File: src/rtl/riscv_ctrl_pkg.sv
// Shared encodings for the multicycle RV32I control path: FSM states, opcodes,
// ALUOp codes and datapath mux select values.
package riscv_ctrl_pkg;

    typedef enum logic [3:0] {
        S_FETCH    = 4'd0,
        S_DECODE   = 4'd1,
        S_MEMADR   = 4'd2,
        S_MEMREAD  = 4'd3,
        S_MEMWB    = 4'd4,
        S_MEMWRITE = 4'd5,
        S_EXECUTER = 4'd6,
        S_EXECUTEI = 4'd7,
        S_ALUWB    = 4'd8,
        S_BRANCH   = 4'd9,
        S_JAL      = 4'd10,
        S_JALR     = 4'd11,
        S_LUI      = 4'd12,
        S_TRAP     = 4'd13
    } state_t;

    localparam logic [6:0] OP_LOAD   = 7'b0000011;
    localparam logic [6:0] OP_STORE  = 7'b0100011;
    localparam logic [6:0] OP_RTYPE  = 7'b0110011;
    localparam logic [6:0] OP_ITYPE  = 7'b0010011;
    localparam logic [6:0] OP_BRANCH = 7'b1100011;
    localparam logic [6:0] OP_JAL    = 7'b1101111;
    localparam logic [6:0] OP_JALR   = 7'b1100111;
    localparam logic [6:0] OP_LUI    = 7'b0110111;
    localparam logic [6:0] OP_AUIPC  = 7'b0010111;

    localparam logic [1:0] ALUOP_ADD    = 2'b00;
    localparam logic [1:0] ALUOP_BRANCH = 2'b01;
    localparam logic [1:0] ALUOP_FUNCT  = 2'b10;

    localparam logic [1:0] RES_ALUOUT    = 2'b00;
    localparam logic [1:0] RES_DATA      = 2'b01;
    localparam logic [1:0] RES_ALURESULT = 2'b10;

    localparam logic [1:0] SRCA_PC    = 2'b00;
    localparam logic [1:0] SRCA_OLDPC = 2'b01;
    localparam logic [1:0] SRCA_RS1   = 2'b10;
    localparam logic [1:0] SRCA_ZERO  = 2'b11;

    localparam logic [1:0] SRCB_RS2  = 2'b00;
    localparam logic [1:0] SRCB_IMM  = 2'b01;
    localparam logic [1:0] SRCB_FOUR = 2'b10;

    localparam logic [2:0] IMM_I = 3'b000;
    localparam logic [2:0] IMM_S = 3'b001;
    localparam logic [2:0] IMM_B = 3'b010;
    localparam logic [2:0] IMM_J = 3'b011;
    localparam logic [2:0] IMM_U = 3'b100;

    // R-type has no immediate; it falls through to the I encoding.
    function automatic logic [2:0] imm_src_of(input logic [6:0] opcode);
        case (opcode)
            OP_STORE:          return IMM_S;
            OP_BRANCH:         return IMM_B;
            OP_JAL:            return IMM_J;
            OP_LUI, OP_AUIPC:  return IMM_U;
            default:           return IMM_I;
        endcase
    endfunction

endpackage

File: src/rtl/multicycle_control_fsm_if.sv
// Control bundle between the multicycle FSM (master) and the datapath (slave).
interface multicycle_control_fsm_if;

    logic [6:0] opcode;
    logic [2:0] funct3;
    logic       Zero;
    logic       mem_ready;

    logic       PCWrite;
    logic       AdrSrc;
    logic       MemWrite;
    logic       IRWrite;
    logic [1:0] ResultSrc;
    logic [1:0] ALUSrcA;
    logic [1:0] ALUSrcB;
    logic [2:0] ImmSrc;
    logic       RegWrite;
    logic [1:0] ALUOp;
    logic       illegal_instr;
    logic [3:0] state_o;

    modport master (
        input  opcode, funct3, Zero, mem_ready,
        output PCWrite, AdrSrc, MemWrite, IRWrite, ResultSrc, ALUSrcA, ALUSrcB,
               ImmSrc, RegWrite, ALUOp, illegal_instr, state_o
    );

    modport slave (
        output opcode, funct3, Zero, mem_ready,
        input  PCWrite, AdrSrc, MemWrite, IRWrite, ResultSrc, ALUSrcA, ALUSrcB,
               ImmSrc, RegWrite, ALUOp, illegal_instr, state_o
    );

endinterface

File: src/rtl/multicycle_control_fsm_branch_cond.sv
// Branch resolution from funct3 and the ALU Zero flag for all six RV32I branches.
module branch_cond (
    input  logic [2:0] funct3,
    input  logic       zero,
    output logic       taken
);

    // funct3[0] inverts the sense (ne/ge); funct3[2] selects a less-than compare,
    // where Zero means "not less". funct3[1] (signedness) is the ALU's concern.
    logic unused_funct3_1;
    assign unused_funct3_1 = funct3[1];

    assign taken = zero ^ funct3[0] ^ funct3[2];

endmodule

File: src/rtl/multicycle_control_fsm.sv
// Main control FSM of the multicycle RV32I core: fetch/decode/execute/memory/
// writeback sequencing, datapath selects, write enables and ALUOp.
module multicycle_control_fsm
    import riscv_ctrl_pkg::*;
#(
    parameter bit TRAP_STICKY = 1'b1
) (
    input logic                       clk,
    input logic                       reset,
    multicycle_control_fsm_if.master  ctrl
);

    state_t     state;
    state_t     state_next;

    logic       taken;
    logic       pc_update;
    logic       branch;
    logic       ir_write;
    logic       mem_write;
    logic       reg_write;
    logic       adr_src;
    logic       illegal;
    logic [1:0] result_src;
    logic [1:0] alu_src_a;
    logic [1:0] alu_src_b;
    logic [1:0] alu_op;

    branch_cond u_branch_cond (
        .funct3 (ctrl.funct3),
        .zero   (ctrl.Zero),
        .taken  (taken)
    );

    always_ff @(posedge clk or posedge reset) begin
        if (reset) state <= S_FETCH;
        else       state <= state_next;
    end

    always_comb begin
        state_next = S_FETCH;
        case (state)
            S_FETCH:    state_next = ctrl.mem_ready ? S_DECODE : S_FETCH;
            S_DECODE: begin
                case (ctrl.opcode)
                    OP_LOAD, OP_STORE: state_next = S_MEMADR;
                    OP_RTYPE:          state_next = S_EXECUTER;
                    OP_ITYPE:          state_next = S_EXECUTEI;
                    OP_BRANCH:         state_next = S_BRANCH;
                    OP_JAL:            state_next = S_JAL;
                    OP_JALR:           state_next = S_JALR;
                    OP_LUI:            state_next = S_LUI;
                    OP_AUIPC:          state_next = S_ALUWB;
                    default:           state_next = S_TRAP;
                endcase
            end
            S_MEMADR:   state_next = ctrl.opcode[5] ? S_MEMWRITE : S_MEMREAD;
            S_MEMREAD:  state_next = ctrl.mem_ready ? S_MEMWB : S_MEMREAD;
            S_MEMWB:    state_next = S_FETCH;
            S_MEMWRITE: state_next = ctrl.mem_ready ? S_FETCH : S_MEMWRITE;
            S_EXECUTER: state_next = S_ALUWB;
            S_EXECUTEI: state_next = S_ALUWB;
            S_ALUWB:    state_next = S_FETCH;
            S_BRANCH:   state_next = S_FETCH;
            S_JAL:      state_next = S_ALUWB;
            S_JALR:     state_next = S_JAL;
            S_LUI:      state_next = S_ALUWB;
            S_TRAP:     state_next = TRAP_STICKY ? S_TRAP : S_FETCH;
            default:    state_next = S_FETCH;
        endcase
    end

    always_comb begin
        pc_update  = 1'b0;
        branch     = 1'b0;
        ir_write   = 1'b0;
        mem_write  = 1'b0;
        reg_write  = 1'b0;
        adr_src    = 1'b0;
        illegal    = 1'b0;
        result_src = RES_ALUOUT;
        alu_src_a  = SRCA_PC;
        alu_src_b  = SRCB_RS2;
        alu_op     = ALUOP_ADD;
        case (state)
            S_FETCH: begin
                alu_src_b  = SRCB_FOUR;
                result_src = RES_ALURESULT;
                ir_write   = ctrl.mem_ready;
                pc_update  = ctrl.mem_ready;
            end
            S_DECODE: begin
                alu_src_a = SRCA_OLDPC;
                alu_src_b = SRCB_IMM;
            end
            S_MEMADR: begin
                alu_src_a = SRCA_RS1;
                alu_src_b = SRCB_IMM;
            end
            S_MEMREAD:  adr_src = 1'b1;
            S_MEMWB: begin
                result_src = RES_DATA;
                reg_write  = 1'b1;
            end
            S_MEMWRITE: begin
                adr_src   = 1'b1;
                mem_write = 1'b1;
            end
            S_EXECUTER: begin
                alu_src_a = SRCA_RS1;
                alu_src_b = SRCB_RS2;
                alu_op    = ALUOP_FUNCT;
            end
            S_EXECUTEI: begin
                alu_src_a = SRCA_RS1;
                alu_src_b = SRCB_IMM;
                alu_op    = ALUOP_FUNCT;
            end
            S_ALUWB:    reg_write = 1'b1;
            S_BRANCH: begin
                alu_src_a = SRCA_RS1;
                alu_src_b = SRCB_RS2;
                alu_op    = ALUOP_BRANCH;
                branch    = 1'b1;
            end
            S_JAL: begin
                alu_src_a = SRCA_OLDPC;
                alu_src_b = SRCB_FOUR;
                pc_update = 1'b1;
            end
            S_JALR: begin
                alu_src_a = SRCA_RS1;
                alu_src_b = SRCB_IMM;
            end
            S_LUI: begin
                alu_src_a = SRCA_ZERO;
                alu_src_b = SRCB_IMM;
            end
            S_TRAP:     illegal = 1'b1;
            default: ;
        endcase
    end

    // Enables are also gated by the raw reset so nothing writes while it is held.
    assign ctrl.PCWrite       = ~reset & (pc_update | (branch & taken));
    assign ctrl.IRWrite       = ~reset & ir_write;
    assign ctrl.MemWrite      = ~reset & mem_write;
    assign ctrl.RegWrite      = ~reset & reg_write;
    assign ctrl.AdrSrc        = adr_src;
    assign ctrl.ResultSrc     = result_src;
    assign ctrl.ALUSrcA       = alu_src_a;
    assign ctrl.ALUSrcB       = alu_src_b;
    assign ctrl.ALUOp         = alu_op;
    assign ctrl.ImmSrc        = imm_src_of(ctrl.opcode);
    assign ctrl.illegal_instr = illegal;
    assign ctrl.state_o       = state;

endmodule

File: src/flat_wrapper.sv
// flat-port wrapper written by rule: the top's interface ports become plain ports
module multicycle_control_fsm_flat import riscv_ctrl_pkg::*;
#(
    parameter bit TRAP_STICKY = 1'b1
)
  (clk, reset, ctrl_opcode, ctrl_funct3, ctrl_Zero, ctrl_mem_ready, ctrl_PCWrite, ctrl_AdrSrc, ctrl_MemWrite, ctrl_IRWrite, ctrl_ResultSrc, ctrl_ALUSrcA, ctrl_ALUSrcB, ctrl_ImmSrc, ctrl_RegWrite, ctrl_ALUOp, ctrl_illegal_instr, ctrl_state_o);
  multicycle_control_fsm_if ctrl_i ();
  input logic clk;
  input logic reset;
  input wire logic [$bits(ctrl_i.opcode)-1:0] ctrl_opcode;
  input wire logic [$bits(ctrl_i.funct3)-1:0] ctrl_funct3;
  input wire logic [$bits(ctrl_i.Zero)-1:0] ctrl_Zero;
  input wire logic [$bits(ctrl_i.mem_ready)-1:0] ctrl_mem_ready;
  output wire logic [$bits(ctrl_i.PCWrite)-1:0] ctrl_PCWrite;
  output wire logic [$bits(ctrl_i.AdrSrc)-1:0] ctrl_AdrSrc;
  output wire logic [$bits(ctrl_i.MemWrite)-1:0] ctrl_MemWrite;
  output wire logic [$bits(ctrl_i.IRWrite)-1:0] ctrl_IRWrite;
  output wire logic [$bits(ctrl_i.ResultSrc)-1:0] ctrl_ResultSrc;
  output wire logic [$bits(ctrl_i.ALUSrcA)-1:0] ctrl_ALUSrcA;
  output wire logic [$bits(ctrl_i.ALUSrcB)-1:0] ctrl_ALUSrcB;
  output wire logic [$bits(ctrl_i.ImmSrc)-1:0] ctrl_ImmSrc;
  output wire logic [$bits(ctrl_i.RegWrite)-1:0] ctrl_RegWrite;
  output wire logic [$bits(ctrl_i.ALUOp)-1:0] ctrl_ALUOp;
  output wire logic [$bits(ctrl_i.illegal_instr)-1:0] ctrl_illegal_instr;
  output wire logic [$bits(ctrl_i.state_o)-1:0] ctrl_state_o;
  assign ctrl_i.opcode = ctrl_opcode;
  assign ctrl_i.funct3 = ctrl_funct3;
  assign ctrl_i.Zero = ctrl_Zero;
  assign ctrl_i.mem_ready = ctrl_mem_ready;
  assign ctrl_PCWrite = ctrl_i.PCWrite;
  assign ctrl_AdrSrc = ctrl_i.AdrSrc;
  assign ctrl_MemWrite = ctrl_i.MemWrite;
  assign ctrl_IRWrite = ctrl_i.IRWrite;
  assign ctrl_ResultSrc = ctrl_i.ResultSrc;
  assign ctrl_ALUSrcA = ctrl_i.ALUSrcA;
  assign ctrl_ALUSrcB = ctrl_i.ALUSrcB;
  assign ctrl_ImmSrc = ctrl_i.ImmSrc;
  assign ctrl_RegWrite = ctrl_i.RegWrite;
  assign ctrl_ALUOp = ctrl_i.ALUOp;
  assign ctrl_illegal_instr = ctrl_i.illegal_instr;
  assign ctrl_state_o = ctrl_i.state_o;
  multicycle_control_fsm #(.TRAP_STICKY(TRAP_STICKY)) u_core (.clk(clk), .reset(reset), .ctrl(ctrl_i));
endmodule
File: config.mk
export PLATFORM = ihp-sg13g2
export DESIGN_NAME = multicycle_control_fsm_flat
export DESIGN_NICKNAME = d
export VERILOG_FILES = /design/src/rtl/riscv_ctrl_pkg.sv /design/src/rtl/multicycle_control_fsm_if.sv /design/src/rtl/multicycle_control_fsm_branch_cond.sv /design/src/rtl/multicycle_control_fsm.sv /design/src/flat_wrapper.sv
export SDC_FILE = /design/constraint.sdc
export NUM_CORES = 1
export LEC_CHECK = 0
export BUFFER_PORTS_ARGS = -buffer_cell sg13g2_buf_4
export CORE_AREA = 18 18 81 84
export CTS_BUF_LIST = sg13g2_buf_4 sg13g2_buf_8
export DETAILED_ROUTE_END_ITERATION = 12
export DIE_AREA = 0 0 99 102
export PLACE_DENSITY_LB_ADDON = 0.08
export SLEW_MARGIN = 10
export SYNTH_ARGS = -nofsm -noshare
export SYNTH_HDL_FRONTEND = slang
export SYNTH_HIERARCHICAL = 1
export SYNTH_SLANG_ARGS = --single-unit
File: constraint.sdc
create_clock -name clk -period 2.44 [get_ports clk]
set_input_delay 0.488 -clock clk [delete_from_list [all_inputs] [get_ports clk]]
set_output_delay 0.488 -clock clk [all_outputs]
set_load 0.05 [all_outputs]
Word-level counts from Yosys, hierarchy flattened

Cells that the tools add are included.

Equality and inequality tests: 22
Mux-type cells: 18
Bitwise logic cells: 9
Reduce and logical (&&, ||, !) cells: 11

Operators by type and width:

| cell                 | count |
|---|---|
| $pmux W4 S8          | 2 |
| $eq A4 B4 Y1 const B | 6 |
| $eq A7 B6 Y1 const B | 3 |
| $eq A7 B7 Y1 const B | 3 |
| $eq A4 B3 Y1 const B | 4 |
| $eq A7 B5 Y1 const B | 2 |
| $reduce_or A2 Y1     | 7 |
| $pmux W2 S2          | 3 |
| $pmux W3 S4          | 1 |
| $reduce_or A5 Y1     | 2 |
| $mux W3              | 3 |
| $eq A4 B2 Y1 const B | 2 |
| $eq A7 B2 Y1 const B | 1 |
| $mux W1              | 7 |
| $pmux W2 S3          | 1 |
| $and A1 B1 Y1        | 5 |
| $eq A4 B1 Y1 const B | 1 |
| $logic_not A4 Y1     | 1 |
| $reduce_or A4 Y1     | 1 |
| $pmux W1 S2          | 1 |
| $xor A1 B1 Y1        | 2 |
| $not A1 Y1           | 1 |
| $or A1 B1 Y1         | 1 |

Register bits after elaboration: 4
Bits of input ports: 14

Longest topological paths before layout

Gate-level depths: netlist of the first run.

Word-level depth: 5
Mapped depth: 6

Modules after synthesis

The synthesis of the first run kept the hierarchy.

By module, submodules not included:

| module                 | instances | cells each | area each (um^2) | seq. area each (um^2) |
|---|---|---|---|---|
| multicycle_control_fsm | 1         | 98         | 1070.5           | 196.0 |
| branch_cond            | 1         | 2          | 29.0             | 0.0 |

Worst setup path before layout of the first run

No wires, ideal clock.

Path type: flip-flop to output port
Start point: register u_core.state[0] (netlist: u_core/ctrl.state_o[0])
End point: output ctrl_PCWrite
Arrival: 1593 ps
Required time: 1952 ps
Setup slack: 359 ps
Cell stages (with the launch flop): 4
Buffers on the path: 1
Path through: dfrbpq_1 -> buf_2 -> nor4_1 -> or2_1

Longest elaborated chain between the ends: 5

Ends and longest elaborated chain:

| element                | RTL line                      | RTL |
|---|---|---|
| from (decl)            | multicycle_control_fsm.sv:13  | `state_t state;` |
| from (signal assigned) | multicycle_control_fsm.sv:37  | `else state <= state_next;` |
| $eq A4 B4 Y1           | multicycle_control_fsm.sv:85  | `case (state)` |
| $mux W1                | multicycle_control_fsm.sv:85  |  |
| $and A1 B1 Y1          | multicycle_control_fsm.sv:145 | `assign ctrl.PCWrite = ~reset & (pc_update \| (branch & taken));` |
| $or A1 B1 Y1 (*)       | multicycle_control_fsm.sv:145 |  |
| $and A1 B1 Y1 (*)      | multicycle_control_fsm.sv:145 |  |
| to (decl)              | flat_wrapper.sv:14            | `output wire logic [$bits(ctrl_i.PCWrite)-1:0] ctrl_PCWrite;` |

Every way passes the cells marked *; elsewhere a longest branch is shown, timed or not.

Worst setup path in the final report of the first run

Start point: register u_core.state[1] (netlist: u_core/ctrl.state_o[1])
End point: output ctrl_ALUSrcA[0]

Longest elaborated chain between the ends: 3

Ends and longest elaborated chain:

| element                                                               | RTL line                     | RTL |
|---|---|---|
| $eq A4 B2 Y1 (tied with other cells)                                  | multicycle_control_fsm.sv:85 |  |
| $reduce_or A5 Y1 (no source line) or $reduce_or A2 Y1 (tied branches) | -                            |  |
| $pmux W2 S3 (*)                                                       | multicycle_control_fsm.sv:85 |  |
| to (decl)                                                             | flat_wrapper.sv:19           | `output wire logic [$bits(ctrl_i.ALUSrcA)-1:0] ctrl_ALUSrcA;` |

Marked as above.

==> results of run 1 <==
## how the worst max path moves through the flow
stage                                     startpoint  slack [ps]               to  cells after the start
global route        u_core/ctrl.state_o[1]$_DFF_PP0_         650      ctrl_AdrSrc                      5
finish              u_core/ctrl.state_o[1]$_DFF_PP0_         790  ctrl_ALUSrcA[0]                      5
CTS                 u_core/ctrl.state_o[1]$_DFF_PP0_         790  ctrl_ALUSrcA[0]                      5
global placement                      ctrl_opcode[5]         830   ctrl_ImmSrc[1]                      6
floorplan           u_core/ctrl.state_o[0]$_DFF_PP0_         360     ctrl_PCWrite                      3
detailed placement                    ctrl_opcode[5]         820   ctrl_ImmSrc[1]                      6
## layer usage
layer   vias to the layer above  wire length (um)
Metal5                        -                 0
Metal4                        0                 4
Metal3                        3              1220
Metal2                      306              1670
Metal1                      426                 -
## worst register-to-register path, delay by kind of cell, from the launching register on
kind	cells	stage delay [ps]
flip-flops	1	180
buffers and inverters	2	290
AO/OA/AOI/OAI	2	140
AND/OR/NAND/NOR	2	270
## final cells by class
type | instances | area, um^2
clock buffer | 3 | 43.5
fill | 282 | 2380
inverter | 5 | 27.2
multi-input combinational | 86 | 827
sequential | 4 | 196
timing repair buffer | 41 | 537
## cells by family (layout without fill, tap and decap cells)
| family | Yosys count | count (layout) | share of synthesized area |
|---|---|---|---|
| AO/OA/AOI/OAI | 20 | 20 | 0.175 |
| XOR/XNOR | 3 | 3 | 0.0396 |
| buffers and inverters | 10 | 49 | 0.0693 |
| flip-flops | 4 | 4 | 0.178 |
| multiplexers | 1 | 1 | 0.0165 |
| AND/OR/NAND/NOR | 62 | 62 | 0.521 |
## cells in the final DEF (no fill, tap or decap)
cell type	count
a21o_1	1
a21oi_1	7
a221oi_1	1
a22oi_1	1
and2_1	3
and3_1	2
buf_1	8
buf_4	36
dfrbpq_1	4
inv_1	5
mux2_1	1
nand2_1	11
nand2_2	2
nand2b_1	4
nand3_1	1
nand3b_1	2
nor2_1	8
nor2_2	1
nor2b_1	7
nor2b_2	1
nor3_1	10
nor3_2	1
nor4_1	4
o21ai_1	10
or2_1	3
or2_2	1
or4_1	1
xnor2_1	3
## stage by stage
| stage | util | setup WS [ps] | total power [mW] | instances | hold slack (ps) |
|---|---|---|---|---|---|
| floorplan | - | 359 | 0.478 | 100 | 548 |
| global placement | 0.396 | 826 | 0.658 | 136 | 521 |
| detailed placement | 0.396 | 820 | 0.657 | 136 | 519 |
| CTS | 0.407 | 785 | 0.721 | 139 | 528 |
| global route | 0.407 | 649 | 0.761 | 139 | 570 |
| finish | 0.407 | 788 | 0.712 | 139 | 521 |
## power breakdown
group / internal [mW] / total [mW] / switching [mW]
Clock: 0.0446 / 0.0626 / 0.0178
Combinational: 0.193 / 0.514 / 0.321
Sequential: 0.121 / 0.136 / 0.0150
Total: 0.358 / 0.712 / 0.353
==> impl_metrics.env, run 1 <==
export IMPL_path_class="reg -> out"
export IMPL_postLayoutCellArea_um2=1630
export IMPL_grt_max_degree=9
export IMPL_path_clk_slew_ps=30
export IMPL_slew_violations=0
export IMPL_grt_antenna_before_repair=0
export IMPL_die_area_um2=10100
export IMPL_gr_total_overflow=0
export IMPL_cts_hold_buf=0
export IMPL_hold_path_class="reg -> reg"
export IMPL_top_usage_layer="Metal2"
export IMPL_finalNetCount=155
export IMPL_synth_nets=114
export IMPL_dr_pass1_iters=6
export IMPL_reg2reg_depth=6
export IMPL_gp_congestion=0.490
export IMPL_end_kind="primary output"
export IMPL_whs_path_depth=3
export IMPL_place_hpwl_um=2450
export IMPL_synth_most_common_cell="nand2_1"
export IMPL_yosys_warnings=5
export IMPL_cp_required_ps=1950
export IMPL_vias=735
export IMPL_fin_crit_sh=0.677
export IMPL_ir_drop_v=0.00312
export IMPL_cts_max_path_buffers=2
export IMPL_gr_usage_metal4=0
export IMPL_maxSlewHeadroom=0.916
export IMPL_clk_latency_ps=150
export IMPL_die_w_um=99
export IMPL_start_util=0.274
export IMPL_cts_tree="done"
export IMPL_tap_cells=0
export IMPL_core_um2=4010
export IMPL_die_h_um=102
export IMPL_r2r_setup_slack_ps=1420
export IMPL_use_metal3=0.0602
export IMPL_ys_ff_latch=4
export IMPL_cts_root_buf="buf_4"
export IMPL_grt_pass1_wl_um=4780
export IMPL_drv_fanout=0
export IMPL_cp_common_cell="buf_1"
export IMPL_ctsResizeCount=0
export IMPL_largest_reg_flops=4
export IMPL_fmax_ghz=0.605
export IMPL_grt_pass1_vias=760
export IMPL_arrival_ps=1160
export IMPL_grt_util_metal2=0.111
export IMPL_outcome="completed"
export IMPL_areaGrowthSynthToFinish_pct=48.4
export IMPL_min_delay_start="u_core/ctrl.state_o[2]$_DFF_PP0_"
export IMPL_grt_use_total=0.0415
export IMPL_yosysTopAreaCellShare=0.178
export IMPL_tightestPinTransition_ps=211
export IMPL_cts_sinks=4
export IMPL_htree_levels=1
export IMPL_crit_buf_inv=3
export IMPL_critPathSlowestCell="dfrbpq_1"
export IMPL_rows=17
export IMPL_p_leak_nw=155
export IMPL_cts_made_buffers=3
export IMPL_synth_seq_area_share=0.178
export IMPL_setup_viol=0
export IMPL_syn_cell_area_um2=1100
export IMPL_synth_area_leaders="dfrbpq_1, nor3_1, o21ai_1"
export IMPL_hold_viol_final=0
export IMPL_cp_max_fo=8
export IMPL_antenna_left=0
export IMPL_via_per_inst=5.29
export IMPL_clock_skew_ps=1.01
export IMPL_routedWlPerCell_um=20.8
export IMPL_drc=0
export IMPL_critical_path_max_stage_delay_ps=260
export IMPL_p_per_area_nw_per_um2=436
export IMPL_crit_path_start_kind="flop"
export IMPL_syn_area_per_cell_um2=11.0
export IMPL_rsz0062_at_grt="no"
export IMPL_layout_drive_gt1_share=0.302
export IMPL_synth_common_cells="nand2_1, nor3_1, o21ai_1"
export IMPL_port_buffer_count=33
export IMPL_min_period_ps=1650
export IMPL_reg2reg_to="u_core/ctrl.state_o[3]$_DFF_PP0_"
export IMPL_totalNegativeSetupSlack_ps=0
export IMPL_wl_um=2890
export IMPL_diodes=0
export IMPL_min_to="u_core/ctrl.state_o[3]$_DFF_PP0_"
export IMPL_cts_setup_buffers=0
export IMPL_placed_area_um2=1590
export IMPL_cp_top_family="buffers and inverters"
export IMPL_synth_area_leader_cell="dfrbpq_1"
export IMPL_yosysUniqueCellTypes=29
export IMPL_pin_count=35
export IMPL_synth_main_ff_cell="dfrbpq_1"
export IMPL_drt_iter0_markers=46
export IMPL_timing_rr_start="u_core/ctrl.state_o[2]$_DFF_PP0_"
export IMPL_maxCapViolCount=0
export IMPL_crit_chain="buf_1, buf_1, xnor2_1, o21ai_1, buf_4"
export IMPL_syn_inst=100
Power figures use the tool's default switching activity.
==> inputs of run 2 (changes only) <==
==> constraint.sdc (replaced) <==
create_clock -name clk -period 1.4 [get_ports clk]
set_input_delay 0.28 -clock clk [delete_from_list [all_inputs] [get_ports clk]]
set_output_delay 0.28 -clock clk [all_outputs]
set_load 0.05 [all_outputs]
==> run 2 against run 1 <==
  * Setup slack got worse by 690 ps
  * Die area unchanged
  * Design area increased by 4.0%
  * Via count increased by 5.4%
  * Global-route usage increased by 0.11 points
  * Non-clock buffer count increased by 1
  * Utilization increased by 1.6 points
==> impl_metrics.env, run 2 (same netlist as run 1, synthesis figures left out) <==
export IMPL_dr_pass1_iters=2
export IMPL_diodes=0
export IMPL_die_w_um=99
export IMPL_wl_um=2990
export IMPL_drt_iter0_markers=43
export IMPL_finalNetCount=156
export IMPL_grt_use_total=0.0427
export IMPL_cp_depth=6
export IMPL_crit_path_start_kind="flop"
export IMPL_fmax_ghz=0.770
export IMPL_core_um2=4010
export IMPL_rows=17
export IMPL_crit_chain="buf_2, or2_1, o21ai_1, nand2_1, o21ai_1, buf_4"
export IMPL_setup_viol=0
export IMPL_slew_violations=0
export IMPL_maxCapViolCount=0
export IMPL_areaGrowthSynthToFinish_pct=54.3
export IMPL_end_kind="primary output"
export IMPL_cts_made_buffers=3
export IMPL_via_per_inst=5.50
export IMPL_critPathSlowestCell="dfrbpq_2"
export IMPL_cp_required_ps=1120
export IMPL_min_period_ps=1300
export IMPL_dp_cells=137
export IMPL_p_leak_nw=151
export IMPL_path_clk_slew_ps=30
export IMPL_grt_antenna_before_repair=0
export IMPL_start_util=0.274
export IMPL_startpoint="u_core/ctrl.state_o[3]$_DFF_PP0_"
export IMPL_tap_cells=0
export IMPL_clock_skew_ps=4.52
export IMPL_cts_root_buf="buf_4"
export IMPL_clk_latency_ps=160
export IMPL_crit_buf_inv=2
export IMPL_drv_fanout=0
export IMPL_final_core_util=0.423
export IMPL_internal_power_mw=0.643
export IMPL_postLayoutCellArea_um2=1700
export IMPL_finalPower_mw=1.28
export IMPL_r2r_setup_slack_ps=430
export IMPL_grt_pass1_vias=831
export IMPL_power_frac_seq=0.203
export IMPL_place_hpwl_um=2570
export IMPL_swShare=0.497
export IMPL_grt_pass1_wl_um=4880
export IMPL_arrival_ps=1020
export IMPL_ctsResizeCount=0
export IMPL_ir_drop_v=0.00287
export IMPL_cts_max_path_buffers=2
export IMPL_hold_slack_ps=336
export IMPL_largest_reg_flops=4
export IMPL_pin_count=35
export IMPL_htree_levels=1
export IMPL_port_buffer_count=33
export IMPL_p_switching_mw=0.636
export IMPL_grt_max_degree=9
export IMPL_final_cell_mix="buf_4, nand2_1, nor3_1, o21ai_1"
export IMPL_path_class="reg -> out"
export IMPL_reg2reg_depth=5
export IMPL_cp_top_family="buffers and inverters"
export IMPL_gp_congestion=0.495
export IMPL_totalNegativeSetupSlack_ps=0
export IMPL_place_ws_ps=213
export IMPL_timing_rr_start="u_core/ctrl.state_o[0]$_DFF_PP0_"
export IMPL_outcome="completed"
export IMPL_die_h_um=102
export IMPL_reg2reg_to="u_core/ctrl.state_o[0]$_DFF_PP0_"
export IMPL_cts_sinks=4
export IMPL_layout_commonest_cell="buf_4"
export IMPL_gr_total_overflow=0
export IMPL_clkPwrFrac=0.091
export IMPL_placed_area_um2=1650
export IMPL_antenna_left=0
export IMPL_cts_hold_buf=0
export IMPL_p_comb_frac=0.706
export IMPL_crit_path_end="ctrl_ALUSrcB[0]"
export IMPL_rsz0062_at_grt="no"
export IMPL_cp_max_fo=8
export IMPL_drc=0
export IMPL_critical_path_max_stage_delay_ps=220
export IMPL_maxSlewHeadroom=0.929
export IMPL_cts_setup_buffers=0
export IMPL_fin_crit_sh=0.928
export IMPL_hold_viol_final=0
export IMPL_vias=775
export IMPL_tightestPinTransition_ps=178
export IMPL_hold_path_class="reg -> reg"
export IMPL_cp_common_cell="o21ai_1"
export IMPL_setup_ws_ps=101
export IMPL_p_per_area_nw_per_um2=753
export IMPL_cts_tree="done"
export IMPL_die_area_um2=10100
export IMPL_layout_drive_gt1_share=0.362
export IMPL_finalNonFillerCells=141
export IMPL_routedWlPerCell_um=21.2
## run 2: cell types whose count changed in the layout (fill, tap and decap cells not counted), moves of 3 or more
cell      change
dfrbpq_1      -3
dfrbpq_2      +3
nor4_2        +4
nor4_1        -4
## run 2: worst min path at each step
stage	from	to	slack, ps	cells past startpoint
6_report	u_core/ctrl.state_o[1]$_DFF_PP0_	u_core/ctrl.state_o[3]$_DFF_PP0_	340	1
5_1_grt	u_core/ctrl.state_o[1]$_DFF_PP0_	u_core/ctrl.state_o[3]$_DFF_PP0_	370	1
4_1_cts	u_core/ctrl.state_o[1]$_DFF_PP0_	u_core/ctrl.state_o[3]$_DFF_PP0_	350	1
3_5_place_dp	u_core/ctrl.state_o[1]$_DFF_PP0_	u_core/ctrl.state_o[3]$_DFF_PP0_	340	1
3_3_place_gp	u_core/ctrl.state_o[1]$_DFF_PP0_	u_core/ctrl.state_o[3]$_DFF_PP0_	350	1
2_1_floorplan	ctrl_opcode[2]	u_core/ctrl.state_o[1]$_DFF_PP0_	420	2
## run 2: layer usage
metal / track usage / up-vias / wire length, um
Metal5: 0 / - / 0
Metal4: 0 / 0 / 0
Metal3: 0.0732 / 0 / 1420
Metal2: 0.0997 / 348 / 1570
Metal1: - / 427 / -
## run 2: layout make-up
class	instances	area [um^2]
flip-flops and latches	4	201
repair buffers	42	546
clock buffers	3	43.5
multi-input cells	86	873
fillers	286	2310
inverters	5	27.2
clock inverters	1	5.44
## run 2: power groups by stage
stage	clock [mW]	sequential [mW]	combinational (mW)
3_3_place_gp	0	0.263	0.911
2_1_floorplan	0	0.301	0.556
6_report	0.116	0.260	0.903
4_1_cts	0.116	0.260	0.913
5_1_grt	0.125	0.267	0.972
3_5_place_dp	0	0.261	0.911
## run 2: worst register-to-register path: stages (launching register included)
cell,delay (ps)
dfrbpq_1,270
nor2b_2,190
nand2_2,100
nor3_1,110
and2_1,110
or4_1,70
